--- src/rtl/mem_bus_arbiter_pkg.sv ---
// Shared types and constants for the two-requester external memory bus arbiter.
package mem_bus_arb_pkg;

  typedef enum logic [1:0] {
    IDLE = 2'b00,
    BUS  = 2'b01,
    RESP = 2'b10
  } state_t;

  typedef enum logic {
    REQ_IF = 1'b0,
    REQ_LS = 1'b1
  } req_id_t;

  localparam logic [1:0] SIZE_BYTE = 2'b00;
  localparam logic [1:0] SIZE_HALF = 2'b01;
  localparam logic [1:0] SIZE_WORD = 2'b10;
  localparam logic [1:0] SIZE_RSVD = 2'b11;

  function automatic logic misaligned(input logic [1:0] size, input logic [1:0] addr_lo);
    case (size)
      SIZE_WORD: return addr_lo != 2'b00;
      SIZE_HALF: return addr_lo[0];
      default:   return 1'b0;
    endcase
  endfunction

endpackage

--- src/rtl/mem_bus_arbiter_if.sv ---
// External peripheral memory bus; the arbiter is the master, the memory the slave.
interface mem_bus_arbiter_if #(
  parameter int unsigned BUS_ADDR_W = 16
);
  logic                  O_BUS_EN;
  logic                  O_BUS_WE;
  logic [1:0]            O_BUS_SIZE;
  logic [BUS_ADDR_W-1:0] O_BUS_ADDR;
  logic [31:0]           O_BUS_WRITE_DATA;
  logic                  I_BUS_RDY;
  logic [31:0]           I_BUS_READ_DATA;

  modport master (
    output O_BUS_EN, O_BUS_WE, O_BUS_SIZE, O_BUS_ADDR, O_BUS_WRITE_DATA,
    input  I_BUS_RDY, I_BUS_READ_DATA
  );

  modport slave (
    input  O_BUS_EN, O_BUS_WE, O_BUS_SIZE, O_BUS_ADDR, O_BUS_WRITE_DATA,
    output I_BUS_RDY, I_BUS_READ_DATA
  );
endinterface

--- src/rtl/mem_bus_watchdog.sv ---
// Per-transaction RDY watchdog: counts enabled cycles, flags the cycle whose edge reaches TIMEOUT.
module mem_bus_watchdog #(
  parameter int unsigned TO_W    = 8,
  parameter int unsigned TIMEOUT = 255
) (
  input  logic clk_i,
  input  logic rst_i,
  input  logic clear_i,
  input  logic enable_i,
  output logic expire_o
);

  logic [TO_W-1:0] count_q, count_d;

  always_comb begin
    count_d = count_q;
    if (clear_i)       count_d = '0;
    else if (enable_i) count_d = count_q + 1'b1;
  end

  always_ff @(posedge clk_i or posedge rst_i) begin
    if (rst_i) count_q <= '0;
    else       count_q <= count_d;
  end

  // Asserted in the last allowed cycle so the bus drops exactly TIMEOUT cycles after it rose.
  assign expire_o = enable_i && (count_q == TO_W'(TIMEOUT - 1));

endmodule

--- src/rtl/mem_bus_arbiter.sv ---
// Shares one external memory bus between instruction fetch and load/store, with
// fixed ls priority, fetch anti-starvation, request validation and an RDY watchdog.
module mem_bus_arbiter
  import mem_bus_arb_pkg::*;
#(
  parameter int unsigned BUS_ADDR_W    = 16,
  parameter int unsigned TIMEOUT       = 255,
  parameter int unsigned TO_W          = 8,
  parameter int unsigned LS_STREAK_MAX = 4
) (
  input  logic               clk_i,
  input  logic               rst_i,
  input  logic               if_req_i,
  input  logic [31:0]        if_addr_i,
  output logic               if_ack_o,
  output logic               if_err_o,
  output logic [31:0]        if_rdata_o,
  input  logic               ls_req_i,
  input  logic               ls_we_i,
  input  logic [1:0]         ls_size_i,
  input  logic [31:0]        ls_addr_i,
  input  logic [31:0]        ls_wdata_i,
  output logic               ls_ack_o,
  output logic               ls_err_o,
  output logic [31:0]        ls_rdata_o,
  mem_bus_arbiter_if.master  bus,
  output logic               busy_o
);

  localparam int unsigned STREAK_W = (LS_STREAK_MAX < 1) ? 1 : $clog2(LS_STREAK_MAX + 1);
  localparam logic [STREAK_W-1:0] STREAK_MAX = STREAK_W'(LS_STREAK_MAX);

  state_t                state_q, state_d;
  req_id_t               gnt_q, gnt_d;
  logic                  err_q, err_d;
  logic                  we_q, we_d;
  logic [1:0]            size_q, size_d;
  logic [BUS_ADDR_W-1:0] addr_q, addr_d;
  logic [31:0]           wdata_q, wdata_d;
  logic [31:0]           if_rdata_q, if_rdata_d;
  logic [31:0]           ls_rdata_q, ls_rdata_d;
  logic [STREAK_W-1:0]   streak_q, streak_d;

  logic        pick_ls;
  logic [31:0] cand_addr;
  logic [1:0]  cand_size;
  logic        cand_bad;
  logic        wd_expire;

  mem_bus_watchdog #(
    .TO_W    (TO_W),
    .TIMEOUT (TIMEOUT)
  ) u_watchdog (
    .clk_i    (clk_i),
    .rst_i    (rst_i),
    .clear_i  (state_q != BUS),
    .enable_i (state_q == BUS),
    .expire_o (wd_expire)
  );

  // Fetch wins a contest only once load/store has taken LS_STREAK_MAX grants in a row.
  assign pick_ls   = ls_req_i && !(if_req_i && (streak_q == STREAK_MAX));
  assign cand_addr = pick_ls ? ls_addr_i : if_addr_i;
  assign cand_size = pick_ls ? ls_size_i : SIZE_WORD;
  assign cand_bad  = (|cand_addr[31:BUS_ADDR_W]) || (cand_size == SIZE_RSVD) ||
                     misaligned(cand_size, cand_addr[1:0]);

  always_comb begin
    state_d    = state_q;
    gnt_d      = gnt_q;
    err_d      = err_q;
    we_d       = we_q;
    size_d     = size_q;
    addr_d     = addr_q;
    wdata_d    = wdata_q;
    if_rdata_d = if_rdata_q;
    ls_rdata_d = ls_rdata_q;
    streak_d   = streak_q;
    case (state_q)
      IDLE: begin
        if (!if_req_i) streak_d = '0;
        if (ls_req_i || if_req_i) begin
          gnt_d = pick_ls ? REQ_LS : REQ_IF;
          if (!pick_ls)                                  streak_d = '0;
          else if (if_req_i && (streak_q != STREAK_MAX)) streak_d = streak_q + 1'b1;
          if (cand_bad) begin
            err_d   = 1'b1;
            state_d = RESP;
          end else begin
            err_d   = 1'b0;
            we_d    = pick_ls && ls_we_i;
            size_d  = cand_size;
            addr_d  = cand_addr[BUS_ADDR_W-1:0];
            wdata_d = pick_ls ? ls_wdata_i : '0;
            state_d = BUS;
          end
        end
      end
      BUS: begin
        if (bus.I_BUS_RDY) begin
          err_d   = 1'b0;
          state_d = RESP;
          if (!we_q) begin
            if (gnt_q == REQ_LS) ls_rdata_d = bus.I_BUS_READ_DATA;
            else                 if_rdata_d = bus.I_BUS_READ_DATA;
          end
        end else if (wd_expire) begin
          err_d   = 1'b1;
          state_d = RESP;
        end
      end
      RESP:    state_d = IDLE;
      default: state_d = IDLE;
    endcase
  end

  always_ff @(posedge clk_i or posedge rst_i) begin
    if (rst_i) begin
      state_q    <= IDLE;
      gnt_q      <= REQ_IF;
      err_q      <= 1'b0;
      we_q       <= 1'b0;
      size_q     <= '0;
      addr_q     <= '0;
      wdata_q    <= '0;
      if_rdata_q <= '0;
      ls_rdata_q <= '0;
      streak_q   <= '0;
    end else begin
      state_q    <= state_d;
      gnt_q      <= gnt_d;
      err_q      <= err_d;
      we_q       <= we_d;
      size_q     <= size_d;
      addr_q     <= addr_d;
      wdata_q    <= wdata_d;
      if_rdata_q <= if_rdata_d;
      ls_rdata_q <= ls_rdata_d;
      streak_q   <= streak_d;
    end
  end

  assign bus.O_BUS_EN         = (state_q == BUS);
  assign bus.O_BUS_WE         = (state_q == BUS) && we_q;
  assign bus.O_BUS_SIZE       = (state_q == BUS) ? size_q : '0;
  assign bus.O_BUS_ADDR       = (state_q == BUS) ? addr_q : '0;
  assign bus.O_BUS_WRITE_DATA = (state_q == BUS) ? wdata_q : '0;

  assign if_ack_o   = (state_q == RESP) && (gnt_q == REQ_IF) && !err_q;
  assign if_err_o   = (state_q == RESP) && (gnt_q == REQ_IF) &&  err_q;
  assign ls_ack_o   = (state_q == RESP) && (gnt_q == REQ_LS) && !err_q;
  assign ls_err_o   = (state_q == RESP) && (gnt_q == REQ_LS) &&  err_q;
  assign if_rdata_o = if_rdata_q;
  assign ls_rdata_o = ls_rdata_q;
  assign busy_o     = (state_q != IDLE);

endmodule

--- src/flat_wrapper.sv ---
// flat-port wrapper written by rule: the top's interface ports become plain ports
module mem_bus_arbiter_flat import mem_bus_arb_pkg::*;
#(
  parameter int unsigned BUS_ADDR_W    = 16,
  parameter int unsigned TIMEOUT       = 255,
  parameter int unsigned TO_W          = 8,
  parameter int unsigned LS_STREAK_MAX = 4
)
  (clk_i, rst_i, if_req_i, if_addr_i, if_ack_o, if_err_o, if_rdata_o, ls_req_i, ls_we_i, ls_size_i, ls_addr_i, ls_wdata_i, ls_ack_o, ls_err_o, ls_rdata_o, busy_o, bus_O_BUS_EN, bus_O_BUS_WE, bus_O_BUS_SIZE, bus_O_BUS_ADDR, bus_O_BUS_WRITE_DATA, bus_I_BUS_RDY, bus_I_BUS_READ_DATA);
  mem_bus_arbiter_if #(.BUS_ADDR_W(BUS_ADDR_W)) bus_i ();
  input  logic clk_i;
  input  logic rst_i;
  input  logic if_req_i;
  input  logic [31:0] if_addr_i;
  output logic if_ack_o;
  output logic if_err_o;
  output logic [31:0] if_rdata_o;
  input  logic ls_req_i;
  input  logic ls_we_i;
  input  logic [1:0] ls_size_i;
  input  logic [31:0] ls_addr_i;
  input  logic [31:0] ls_wdata_i;
  output logic ls_ack_o;
  output logic ls_err_o;
  output logic [31:0] ls_rdata_o;
  output logic busy_o;
  output wire logic [$bits(bus_i.O_BUS_EN)-1:0] bus_O_BUS_EN;
  output wire logic [$bits(bus_i.O_BUS_WE)-1:0] bus_O_BUS_WE;
  output wire logic [$bits(bus_i.O_BUS_SIZE)-1:0] bus_O_BUS_SIZE;
  output wire logic [$bits(bus_i.O_BUS_ADDR)-1:0] bus_O_BUS_ADDR;
  output wire logic [$bits(bus_i.O_BUS_WRITE_DATA)-1:0] bus_O_BUS_WRITE_DATA;
  input wire logic [$bits(bus_i.I_BUS_RDY)-1:0] bus_I_BUS_RDY;
  input wire logic [$bits(bus_i.I_BUS_READ_DATA)-1:0] bus_I_BUS_READ_DATA;
  assign bus_O_BUS_EN = bus_i.O_BUS_EN;
  assign bus_O_BUS_WE = bus_i.O_BUS_WE;
  assign bus_O_BUS_SIZE = bus_i.O_BUS_SIZE;
  assign bus_O_BUS_ADDR = bus_i.O_BUS_ADDR;
  assign bus_O_BUS_WRITE_DATA = bus_i.O_BUS_WRITE_DATA;
  assign bus_i.I_BUS_RDY = bus_I_BUS_RDY;
  assign bus_i.I_BUS_READ_DATA = bus_I_BUS_READ_DATA;
  mem_bus_arbiter #(.BUS_ADDR_W(BUS_ADDR_W), .TIMEOUT(TIMEOUT), .TO_W(TO_W), .LS_STREAK_MAX(LS_STREAK_MAX)) u_core (.clk_i(clk_i), .rst_i(rst_i), .if_req_i(if_req_i), .if_addr_i(if_addr_i), .if_ack_o(if_ack_o), .if_err_o(if_err_o), .if_rdata_o(if_rdata_o), .ls_req_i(ls_req_i), .ls_we_i(ls_we_i), .ls_size_i(ls_size_i), .ls_addr_i(ls_addr_i), .ls_wdata_i(ls_wdata_i), .ls_ack_o(ls_ack_o), .ls_err_o(ls_err_o), .ls_rdata_o(ls_rdata_o), .bus(bus_i), .busy_o(busy_o));
endmodule
--- config.mk ---
export PLATFORM = asap7
export DESIGN_NAME = mem_bus_arbiter_flat
export DESIGN_NICKNAME = d
export VERILOG_FILES = /design/src/rtl/mem_bus_arbiter_pkg.sv /design/src/rtl/mem_bus_arbiter_if.sv /design/src/rtl/mem_bus_watchdog.sv /design/src/rtl/mem_bus_arbiter.sv /design/src/flat_wrapper.sv
export SDC_FILE = /design/constraint.sdc
export NUM_CORES = 1
export LEC_CHECK = 0
export BUFFER_PORTS_ARGS = -buffer_cell BUFx2_ASAP7_75t_R
export CAP_MARGIN = 20
export CORE_MARGIN = 2.5
export CORE_UTILIZATION = 30
export CORNER = BC
export DETAILED_ROUTE_END_ITERATION = 10
export GPL_TIMING_DRIVEN = 0
export PLACE_DENSITY = 0.49
export SYNTH_ARGS = -nofsm -noshare
export SYNTH_HDL_FRONTEND = slang
export SYNTH_SLANG_ARGS = --single-unit
--- constraint.sdc ---
# times in ps, capacitances in fF
create_clock -name clk_i -period 287 [get_ports clk_i]
set_input_delay 14.35 -clock clk_i [delete_from_list [all_inputs] [get_ports clk_i]]
set_output_delay 14.35 -clock clk_i [all_outputs]
set_load 5 [all_outputs]
Word level (Yosys, flattened, before mapping)
Cells that the tools add are included.
{"block": "word_totals", "memories": 0, "latch_bits": 0, "in_bits": 136, "ramBits": 0, "romBits": 0, "register_bits": 130}
{"block": "op_classes", "magnitude_cmp": 0, "shifts": 0, "addsub": 2, "n_mux": 24, "multipliers": 0, "eq_ne": 11, "n_reduce_logical": 29, "div_mod_pow": 0, "n_bitwise": 3}
{"operator": "32-bit two-way mux", "count": 3}
{"operator": "16-bit two-way mux", "count": 1}
{"operator": "8-bit two-way mux", "count": 2}
{"operator": "16-bit OR reduction", "count": 1}
{"operator": "1-bit logical AND", "count": 12}
{"operator": "2-bit two-way mux", "count": 6}
{"operator": "3-bit two-way mux", "count": 4}
{"operator": "8-bit by 1-bit adder with 8-bit output, second input constant", "count": 1}
{"operator": "8-bit equality test, second input constant", "count": 1}
{"operator": "4-bit AND reduction", "count": 2}
{"operator": "2-bit nonzero test", "count": 4}
{"operator": "2-bit equality test, second input constant", "count": 3}
{"operator": "3-bit AND reduction", "count": 2}
{"operator": "1-bit two-way mux", "count": 5}
{"operator": "2-bit by 1-bit equality test with 1-bit output, second input constant", "count": 2}
{"operator": "2-bit by 1-bit != test with 1-bit output, second input constant", "count": 2}
{"operator": "1-bit case mux with 2 select lines", "count": 2}
{"operator": "2-bit case mux with 2 select lines", "count": 1}
{"operator": "2-bit AND reduction", "count": 2}
{"operator": "3-bit by 1-bit adder with 3-bit output, second input constant", "count": 1}
{"operator": "3-bit equality test, second input constant", "count": 1}
{"operator": "1-bit logical OR", "count": 3}
{"operator": "3-bit by 2-bit != test with 1-bit output, second input constant", "count": 1}
{"operator": "3-bit != test, second input constant", "count": 1}
{"operator": "other kinds (3)", "count": 6}

Logic depth before layout (Yosys ltp)
Gate-level depths: netlist (run 1).
{"block": "depth", "ltp_word": 11, "ltp_mapped": 8, "depth_no_buf": 7}

Modules after synthesis
From an unflattened synthesis (run 1), not the netlist that was laid out.
{"block": "hier_totals", "hier_cells": 678, "area_unflattened_um2": 95.484}
{"module": "mem_bus_arbiter", "seq_area_each_um2": 46.248, "area_per_inst_um2": 89.186, "cells_each": 636, "n_inst": 1}
{"module": "mem_bus_watchdog", "seq_area_each_um2": 3.033, "area_per_inst_um2": 6.299, "cells_each": 42, "n_inst": 1}

Least setup slack after synthesis (run 1)
No wires, ideal clock.
{"block": "synth_timing", "path_type": "register to register", "start": "reg u_core.streak_q[0]", "end": "reg u_core.wdata_q[1]", "period_less_slack_ps": 233.2, "path_stages_with_launch": 9, "slack_ps": 53.8, "setup_ps": 14.6, "arrival_time_ps": 218.5, "cell_sequence": "DFFASRHQNx1 AND2x2 AO31x2 BUFx3 AO21x2 AOI221x1 BUFx6f AND3x1 AO21x2"}
{"block": "synth_via", "elab_chain_cells": 10, "word_cells_on_any_way": 17}
{"item": "start: declaration", "line_no": "mem_bus_arbiter.sv:42", "rtl": "logic [STREAK_W-1:0] streak_q, streak_d;"}
{"item": "start signal: assignment", "line_no": "mem_bus_arbiter.sv:139", "rtl": "streak_q <= streak_d;"}
{"item": "3-bit equality test (*)", "line_no": "mem_bus_arbiter.sv:62", "rtl": "assign pick_ls = ls_req_i && !(if_req_i && (streak_q == STREAK_MAX));"}
{"item": "1-bit logical AND (*)", "line_no": "mem_bus_arbiter.sv:62"}
{"item": "1-bit logical NOT (*)", "line_no": "mem_bus_arbiter.sv:62"}
{"item": "1-bit logical AND (*)", "line_no": "mem_bus_arbiter.sv:62"}
{"item": "2-bit two-way mux / 32-bit two-way mux (equally long branches)", "line_no": "mem_bus_arbiter.sv:64, mem_bus_arbiter.sv:63"}
{"item": "2-bit by 1-bit equality test with 1-bit output (tied with other cells)", "line_no": "mem_bus_arbiter_pkg.sv:21", "rtl": "case (size)"}
{"item": "1-bit case mux with 2 select lines / 1-bit logical OR (equally long branches)", "line_no": "mem_bus_arbiter_pkg.sv:21, mem_bus_arbiter.sv:65"}
{"item": "1-bit logical OR", "line_no": "mem_bus_arbiter.sv:65", "rtl": "assign cand_bad = (|cand_addr[31:BUS_ADDR_W]) || (cand_size == SIZE_RSVD) ||"}
{"item": "1-bit NOT (no line)"}
{"item": "3-bit AND reduction (no line)"}
{"item": "end signal: assignment", "line_no": "mem_bus_arbiter.sv:136", "rtl": "wdata_q <= wdata_d;"}
{"item": "end: declaration", "line_no": "mem_bus_arbiter.sv:39", "rtl": "logic [31:0] wdata_q, wdata_d;"}
Mark *: on every way between the ends. The rest lies on a longest branch, timed or not.
A chain may end at the register's enable or synchronous reset.

Worst setup path after layout (run 1)
{"block": "layout_timing", "start": "reg u_core.streak_q[1]", "end": "reg u_core.wdata_q[31]"}
The elaborated chain is that of the path after synthesis.

==> impl_metrics.json, run 1 <==
{
  "ys_types": 28,
  "timing.rr.end": "u_core.wdata_q[31]$_DFFE_PP0P_",
  "initial_utilization_pct": 30.53,
  "worst_path_largest_cell_delay_ps": 52,
  "nets": 1521,
  "yosysWarnings": 1,
  "core_area_sq_um": 310.8,
  "arrival_ps": 323,
  "yosys-top-cells-area": "DFFASRHQNx1, AO21x1, OA21x2",
  "grt_pass1_vias": 8503,
  "drive_gt1_share_pct": 55.91,
  "reg2reg_slack_ps": 13,
  "total_power_mw": 1.433,
  "synth_comb_area_leader": "compound AO/OA/AOI/OAI gates",
  "synthAdderAreaFrac_pct": 0,
  "ys.flop_type": "DFFASRHQNx1",
  "syn_area_sq_um": 94.89,
  "synthArstFlopShare_pct": 100.0,
  "root_buffer": "BUFx4",
  "numPortBuffers": 256,
  "die-area_sq_um": 519.1,
  "dpl-instance-area_sq_um": 123.7,
  "fin_area_sq_um": 151.0,
  "path_buf_inv": 4,
  "ys_seq_elements": 130,
  "cp_top_family": "compound AO/OA/AOI/OAI gates",
  "hold_buffers": 246,
  "worstMarginPinSlew_ps": 110.9,
  "fin_ws_ps": 12.50,
  "syn_inst": 673,
  "holdPathStages": 6,
  "crit_chain": "INVx1 > OA31x2 > OR4x1 > AOI221x1 > BUFx6f > NOR2x1 > AO21x1 > BUFx2 > BUFx2",
  "min_from": "bus_I_BUS_RDY",
  "grt_usage_pct": 7.470,
  "dp_hpwl_um": 2413,
  "fin_crit_ps": 274.5,
  "area_growth_pct": 59.16,
  "remaining_drc_errors": 0,
  "dr.pass1.iters": 4,
  "dr.first_iter.drc_count": 99,
  "path_clk_slew_ps": 11,
  "cts_inserted_buffers": 17,
  "synthSimpleGateAreaFrac_pct": 16.52,
  "synth_compound_area_share_pct": 22.34,
  "synth_top_area_share_pct": 51.94,
  "crit_path_end_kind": "register",
  "floorplan.die.height_um": 22.78,
  "viasPerCell": 5.922,
  "clock_path_buffers": 2,
  "slowest_stage": "DFFASRHQNx1",
  "fin_skew_ps": 4.749,
  "synthXorXnorAreaFrac_pct": 0.5071,
  "dpl.cell_count": 1190,
  "crit_required_ps": 335,
  "synth_top_area_cell": "DFFASRHQNx1",
  "wirelength_um": 3251,
  "grt_overflow": 0,
  "cts_tree": "done",
  "hp-class": "in -> reg",
  "min_to": "u_core.state_q[0]$_DFFE_PP0P_",
  "globalplace.congestion": 0.5560,
  "setup_viol": 0,
  "grt_max_degree": 51,
  "cts_sinks": 130,
  "fin_cells": 1527,
  "num_vias": 9043,
  "ctsResizeCount": 0,
  "status": "complete, no violations",
  "power_density_mw_per_mm2": 9486,
  "final_hold_viol_count": 0,
  "rows": 65,
  "yosysSeqAreaShare_pct": 51.94,
  "maxCapViolCount": 0,
  "fin_util_pct": 48.58,
  "ff2ff_path_depth": 9,
  "fin_crit_sh_pct": 95.64,
  "avgSynthCellArea_sq_um": 0.1410,
  "path_class": "reg -> reg",
  "n_antenna_cell": 0,
  "postCtsSetupRepairBufs": 0,
  "h-tree-depth": 4,
  "irDropWorstVdd_v": 0.004107,
  "startpoint_type": "register",
  "wire_per_inst_um": 2.129,
  "slew_violations": 0,
  "ant_nets": 0,
  "crit_path_frequent_cell": "BUFx2",
  "fmax_mhz": 3643,
  "num_io_pins": 257,
  "dieWidth_um": 22.78,
  "hold_ws_ps": 1.904,
  "fin_setup_tns_ps": 0,
  "insertion_delay_ps": 63,
  "crit_fanout": 10,
  "pre_cts_ws_ps": 28.33,
  "power_leakage_nw": 88.03,
  "grt_pass1_wl_um": 4814,
  "worstReg2RegStart": "u_core.streak_q[1]$_DFFE_PP0P_",
  "rsz0062_at_grt": "no",
  "slew_headroom_pct": 65.35
}
cell families after synthesis:
logic type                Yosys count
xor gates and xnor gates            3
other                               1
DFF                               130
and+or+nand+nor                   174
buffers and inverters             150
AOI/OAI and AO/OA                 215
area by class of cell:
type | instances | area (sq um)
tie | 130 | 5.686
multi-input combinational | 392 | 37.35
tap | 130 | 3.791
sequential | 130 | 49.28
clock buffer | 25 | 4.534
clock inverter | 6 | 0.5249
buffer | 46 | 3.660
timing repair buffer | 564 | 41.61
fill | 1744 | 159.8
inverter | 104 | 4.578
synthesized netlist by cell type, drive strengths merged, types with 2 or more instances:
cell type / instances
DFFASRHQN: 130
AO21: 120
INV: 104
OA21: 81
AND3: 58
BUF: 46
NOR2: 38
NAND2: 24
AND2: 22
OR4: 13
OR3: 7
OR5: 5
AND4: 3
AO32: 3
OAI21: 3
OR2: 3
XOR2: 3
AO221: 2
OA211: 2
flip-flops by register name, summed over array words and instances (netlist names):
register	flops
u_core.addr_q	16
u_core.size_q	2
u_core.if_rdata_o	32
u_core.streak_q	3
u_core.ls_rdata_o	32
u_core.wdata_q	32
u_core.gnt_q	1
u_core.we_q	1
u_core.state_q	2
u_core.err_q	1
u_core.u_watchdog.count_q	8
layout by cell type (no fill, tap or decap), types with 6 or more instances in the layout:
master and instances:
INVx1 103, OA21x2 81, BUFx3 6, AO21x2 24, NOR2x1 38, BUFx2 603, BUFx10 16, OR3x1 7
AND2x2 22, TIEHIx1 130, AO21x1 96, DFFASRHQNx1 130, NAND2x1 24, OR4x1 13, AND3x1 58
how the worst max path moves through the flow:
| stage | startpoint | end | slack [ps] | cells after the start |
|---|---|---|---|---|
| floorplan | rst_i | u_core.addr_q[0]$_DFFE_PP0P_ | 31 | 1 |
| global placement | rst_i | u_core.addr_q[4]$_DFFE_PP0P_ | -64 | 2 |
| detailed placement | u_core.streak_q[0]$_DFFE_PP0P_ | u_core.wdata_q[7]$_DFFE_PP0P_ | 28 | 8 |
| CTS | u_core.streak_q[0]$_DFFE_PP0P_ | u_core.wdata_q[7]$_DFFE_PP0P_ | 16 | 9 |
| global route | u_core.streak_q[0]$_DFFE_PP0P_ | u_core.wdata_q[8]$_DFFE_PP0P_ | 3 | 9 |
| finish | u_core.streak_q[1]$_DFFE_PP0P_ | u_core.wdata_q[31]$_DFFE_PP0P_ | 13 | 9 |
where the power goes:
group / switching [mW] / leakage (nW) / total (mW) / internal (mW)
clock: 0.291 / 4.61 / 0.736 / 0.445
sequential: 0.00758 / 13.8 / 0.436 / 0.428
combinational: 0.127 / 69.6 / 0.261 / 0.133
layer usage:
metal	track usage [%]	up-vias	wire, um
M1	-	3517	-
M2	15.33	4884	1193
M3	14.11	534	1445
M4	5.050	108	472
M5	2.219	0	140
M6	0	0	0
M7	0	-	0
worst reg2reg max path: stages (launching register included):
cell and delay [ps]:
DFFASRHQNx1 52, INVx1 22, OA31x2 34, OR4x1 21
AOI221x1 51, BUFx6f 35, NOR2x1 10, AO21x1 12
BUFx2 12, BUFx2 12
Note: power is estimated with default switching activity, not from simulation.
==> run 2: changes to the inputs <==
BUFFER_PORTS_ARGS = default   (was -buffer_cell BUFx2_ASAP7_75t_R)
DONT_BUFFER_PORTS = 1   (was default)
PLACE_DENSITY = 0.42   (was 0.49)
==> run 2 against run 1 <==
  * Design area shrank 7.3%
  * Highest routed layer unchanged
  * Critical path type unchanged
  * Hold slack gained 0.63 ps
  * Global-route usage shrank 0.30 points
  * Clock skew shrank 1.2 ps
==> impl_metrics.json, run 2 (synthesis results as in run 1) <==
{
  "core_area_sq_um": 310.8,
  "slew_headroom_pct": 52.16,
  "remaining_drc_errors": 0,
  "pwr-share-clk_pct": 53.2,
  "root_buffer": "BUFx4",
  "dp_hpwl_um": 2395,
  "grt_usage_pct": 7.175,
  "fin_skew_ps": 3.507,
  "status": "complete, no violations",
  "numPortBuffers": 0,
  "hp-class": "in -> reg",
  "ff2ff_path_depth": 9,
  "setup_viol": 0,
  "crit_start": "u_core.state_q[0]$_DFFE_PP0P_",
  "crit_end": "u_core.if_rdata_o[6]$_DFFE_PP0P_",
  "fin_crit_sh_pct": 96.24,
  "nFillCells": 1665,
  "fmax_mhz": 3620,
  "slew_violations": 0,
  "n_antenna_cell": 0,
  "cts_tree": "done",
  "power_switching_uw": 414.9,
  "initial_utilization_pct": 30.53,
  "fin_crit_ps": 276.2,
  "insertion_delay_ps": 62,
  "pwr-share-comb_pct": 15.9,
  "num_io_pins": 257,
  "dr.first_iter.drc_count": 130,
  "dieWidth_um": 22.78,
  "wire_per_inst_um": 2.423,
  "clock_path_buffers": 2,
  "worstMarginPinSlew_ps": 153.1,
  "dr.pass1.iters": 4,
  "drive_gt1_share_pct": 50.40,
  "wirelength_um": 3325,
  "area_growth_pct": 47.48,
  "die-area_sq_um": 519.1,
  "pre_cts_ws_ps": 25.10,
  "crit_path_end_kind": "register",
  "timing.rr.end": "u_core.if_rdata_o[6]$_DFFE_PP0P_",
  "floorplan.die.height_um": 22.78,
  "startpoint_type": "register",
  "rows": 65,
  "ant_nets": 0,
  "power_leakage_nw": 81.59,
  "path_class": "reg -> reg",
  "worstReg2RegStart": "u_core.state_q[0]$_DFFE_PP0P_",
  "crit_required_ps": 334,
  "final_cell_mix": "BUFx2, DFFASRHQNx1, TIEHIx1, INVx1, AO21x1",
  "seqPwrFrac_pct": 30.9,
  "viasPerCell": 6.288,
  "irDropWorstVdd_v": 0.003898,
  "final_hold_viol_count": 0,
  "internal_power_uw": 996.7,
  "rsz0062_at_grt": "no",
  "crit_fanout": 10,
  "cts_sinks": 130,
  "nets": 1365,
  "grt_pass1_vias": 7349,
  "swShare_pct": 29.39,
  "fin_ws_ps": 10.79,
  "hold_ws_ps": 2.532,
  "arrival_ps": 323,
  "num_vias": 8627,
  "cts_inserted_buffers": 17,
  "path_clk_slew_ps": 12,
  "layout_commonest_cell": "BUFx2",
  "grt_max_degree": 61,
  "h-tree-depth": 4,
  "grt_pass1_wl_um": 4518,
  "power_density_mw_per_mm2": 10090,
  "grt_overflow": 0,
  "globalplace.congestion": 0.5614,
  "reg2reg_slack_ps": 11,
  "maxCapViolCount": 0
}
run 2: power by group through the flow:
stage               Clock [mW]  Combinational (mW)  Sequential [mW]
detailed placement           0               0.137            0.446
global route             0.787               0.237            0.436
CTS                      0.764               0.177            0.436
finish                   0.750               0.225            0.436
floorplan                    0               0.114            0.447
global placement             0               0.131            0.449
run 2: critical path: stages, from the launching register on:
cell	delay, ps
DFFASRHQNx1	54
INVx1	20
NAND2x1	10
INVx1	37
AND3x1	33
BUFx2	27
BUFx2	29
AO21x1	19
OA21x2	16
BUFx2	13
run 2: timing repair:
item,4_1_cts,5_1_grt
hold buffers,196,208
resized for setup,0,0
setup endpoints to repair,0,1
setup buffers,0,2
endpoints found under the hold margin,236,73
run 2: stage by stage:
step                cells  instance area (sq um)  setup TNS [ps]  power [mW]  utilization (%)
floorplan             802                  100.5               0      0.5614                -
global placement      932                  104.3           -4791      0.5808            33.56
detailed placement    934                  105.0               0      0.5831            33.78
CTS                  1162                  124.5               0       1.377            40.07
global route         1372                  139.9               0       1.460            45.02
finish               1372                  139.9               0       1.412            45.02
run 2: layer usage:
layer | wire (um) | track usage (%) | vias to the layer above | share of wire, %
M7 | 0 | 0 | - | 0
M6 | 0 | 0 | 0 | 0
M5 | 202 | 3.003 | 0 | 6.1
M4 | 560 | 6.216 | 137 | 17
M3 | 1500 | 12.93 | 621 | 45
M2 | 1061 | 13.47 | 4663 | 32
M1 | - | - | 3206 | -
run 2: final cells by class:
cell class                      instances  area (sq um)  area share [%]
Sequential cell                       130         49.28           35.22
Multi-Input combinational cell        392         37.35           26.69
Timing Repair Buffer                  408         30.33           21.67
Tie cell                              130         5.686           4.063
Clock buffer                           26         4.753           3.397
Inverter                              104         4.578           3.272
Tap cell                              130         3.791           2.709
Buffer                                 46         3.660           2.615
Clock inverter                          6        0.5103          0.3647
run 2: how the worst min path moves through the flow:
| stage | startpoint | end | slack [ps] | depth (start not counted) |
|---|---|---|---|---|
| floorplan | ls_wdata_i[30] | u_core.wdata_q[30]$_DFFE_PP0P_ | 17 | 1 |
| global placement | ls_wdata_i[22] | u_core.wdata_q[22]$_DFFE_PP0P_ | 18 | 1 |
| detailed placement | rst_i | u_core.ls_rdata_o[22]$_DFFE_PP0P_ | 17 | 1 |
| CTS | ls_wdata_i[20] | u_core.wdata_q[20]$_DFFE_PP0P_ | -41 | 2 |
| global route | bus_I_BUS_READ_DATA[24] | u_core.if_rdata_o[24]$_DFFE_PP0P_ | -0.08 | 5 |
| finish | bus_I_BUS_READ_DATA[17] | u_core.ls_rdata_o[17]$_DFFE_PP0P_ | 3 | 5 |
==> run 3: changes to the inputs <==
clock period = 280 ps   (was 287 ps; I/O delays follow)
==> run 3 against run 2 <==
  * Global-route usage hardly changed
  * Via count hardly changed
  * Critical path depth down 4
  * Sequential cell count unchanged
  * Sequential power up 3%
  * Clock-buffer cell count unchanged
  * Highest routed layer unchanged
==> impl_metrics.json, run 3 (synthesis results as in run 1) <==
{
  "slew_violations": 0,
  "final_hold_viol_count": 0,
  "slowest_stage": "DFFASRHQNx1",
  "wirelength_um": 3352,
  "fmax_mhz": 3757,
  "num_io_pins": 257,
  "clock_path_buffers": 2,
  "status": "complete, no violations",
  "total_power_mw": 1.467,
  "dpl-instance-area_sq_um": 105.0,
  "m2Wirelength_um": 1082,
  "initial_utilization_pct": 30.53,
  "crit_start": "u_core.state_q[0]$_DFFE_PP0P_",
  "startpoint_type": "register",
  "arrival_ps": 252,
  "dr.pass1.iters": 4,
  "crit_required_ps": 266,
  "nFillCells": 1646,
  "worstMarginPinSlew_ps": 116.3,
  "cts_tree": "done",
  "crit_fanout": 10,
  "ff2ff_path_depth": 8,
  "root_buffer": "BUFx4",
  "path_clk_slew_ps": 12,
  "setup_viol": 0,
  "wire_per_inst_um": 2.433,
  "fin_area_sq_um": 140.4,
  "fin_setup_tns_ps": 0,
  "hp-class": "in -> reg",
  "fin_util_pct": 45.16,
  "numPortBuffers": 0,
  "power_leakage_nw": 80.16,
  "remaining_drc_errors": 0,
  "timing.rr.end": "u_core.addr_q[10]$_DFFE_PP0P_",
  "slew_headroom_pct": 63.67,
  "ant_nets": 0,
  "area_growth_pct": 47.96,
  "layout_commonest_cell": "BUFx2",
  "maxCapViolCount": 0,
  "crit_end": "bus_O_BUS_WRITE_DATA[28]",
  "fin_crit_sh_pct": 95.05,
  "grt_max_degree": 61,
  "power_density_mw_per_mm2": 10450,
  "drive_gt1_share_pct": 50.72,
  "dr_wl_m3_um": 1517,
  "cts_inserted_buffers": 17,
  "globalplace.congestion": 0.5614,
  "crit_chain": "INVx1 > NAND2x1 > BUFx2 > BUFx2 > NOR2x1",
  "route.m4.wl_um": 547,
  "reg2reg_slack_ps": 17,
  "rsz0062_at_grt": "no",
  "floorplan.die.height_um": 22.78,
  "irDropWorstVdd_v": 0.004037,
  "worst_path_largest_cell_delay_ps": 54,
  "grt_pass1_vias": 7327,
  "core_area_sq_um": 310.8,
  "dp_hpwl_um": 2395,
  "viasPerCell": 6.256,
  "cts_sinks": 130,
  "worstReg2RegStart": "u_core.streak_q[1]$_DFFE_PP0P_",
  "crit_path_frequent_cell": "BUFx2",
  "rows": 65,
  "n_antenna_cell": 0,
  "grt_overflow": 0,
  "crit_path_end_kind": "output port",
  "fin_skew_ps": 3.643,
  "dr.first_iter.drc_count": 182,
  "final_cell_mix": "BUFx2, DFFASRHQNx1, TIEHIx1, INVx1, AO21x1",
  "grt_usage_pct": 7.131,
  "fin_crit_ps": 266.1,
  "insertion_delay_ps": 62,
  "grt_pass1_wl_um": 4493,
  "die-area_sq_um": 519.1,
  "nets": 1371,
  "num_vias": 8621,
  "path_class": "reg -> out",
  "dieWidth_um": 22.78,
  "top_layer": "M5",
  "h-tree-depth": 4
}
[run 3: cell types whose count changed in the layout (fill, tap and decap cells not counted)]
| cell | before | now |
|---|---|---|
| BUFx2 | 444 | 450 |
| INVx2 | 0 | 1 |
| INVx1 | 103 | 102 |
[run 3: per-stage QoR]
stage	cells	worst slack, ps	hold slack, ps
global placement	932	-55.52	17.27
finish	1378	13.86	1.967
floorplan	802	24.04	16.92
detailed placement	934	18.10	16.54
CTS	1160	2.835	-39.88
global route	1378	1.177	-0.05273
[run 3: area by class of cell]
class	instances	area, sq um	share of cell area [%]
flip-flops and latches	130	49.28	35.10
multi-input cells	392	37.35	26.61
repair buffers	414	30.76	21.91
tie cells	130	5.686	4.050
clock buffers	26	4.753	3.386
inverters	104	4.593	3.271
well taps	130	3.791	2.700
plain buffers	46	3.660	2.607
clock inverters	6	0.5103	0.3635
[run 3: worst max-delay path, delay by kind of cell (launching register included)]
kind / cells / cell delay [ps]
AND/OR/NAND/NOR: 2 / 44
flip-flops: 1 / 54
buffers and inverters: 3 / 86
[run 3: layer usage]
metal  GRT usage (%)  up-vias
M7                 0        -
M6                 0        0
M5             2.576        0
M4             5.968      135
M3             13.06      613
M2             13.70     4655
M1                 -     3218
[run 3: how the worst min path moves through the flow]
stage / start / to / depth (start not counted)
finish: ls_addr_i[8] / u_core.addr_q[8]$_DFFE_PP0P_ / 5
global route: ls_addr_i[14] / u_core.addr_q[14]$_DFFE_PP0P_ / 5
CTS: ls_wdata_i[14] / u_core.wdata_q[14]$_DFFE_PP0P_ / 2
detailed placement: rst_i / u_core.ls_rdata_o[22]$_DFFE_PP0P_ / 1
global placement: ls_wdata_i[22] / u_core.wdata_q[22]$_DFFE_PP0P_ / 1
floorplan: ls_wdata_i[30] / u_core.wdata_q[30]$_DFFE_PP0P_ / 1
[run 3: what timing repair did]
action,CTS,global route
hold buffers,194,216
setup endpoints to repair,0,30
hold endpoints to repair,241,97
setup buffers,0,2
resized for setup,0,1
[run 3: report_power, final]
group	leakage, nW	internal [mW]	switching, mW
sequential	13.8	0.439	0.00803
combinational	61.6	0.123	0.126
clock	4.78	0.474	0.296
total	80.2	1.04	0.431
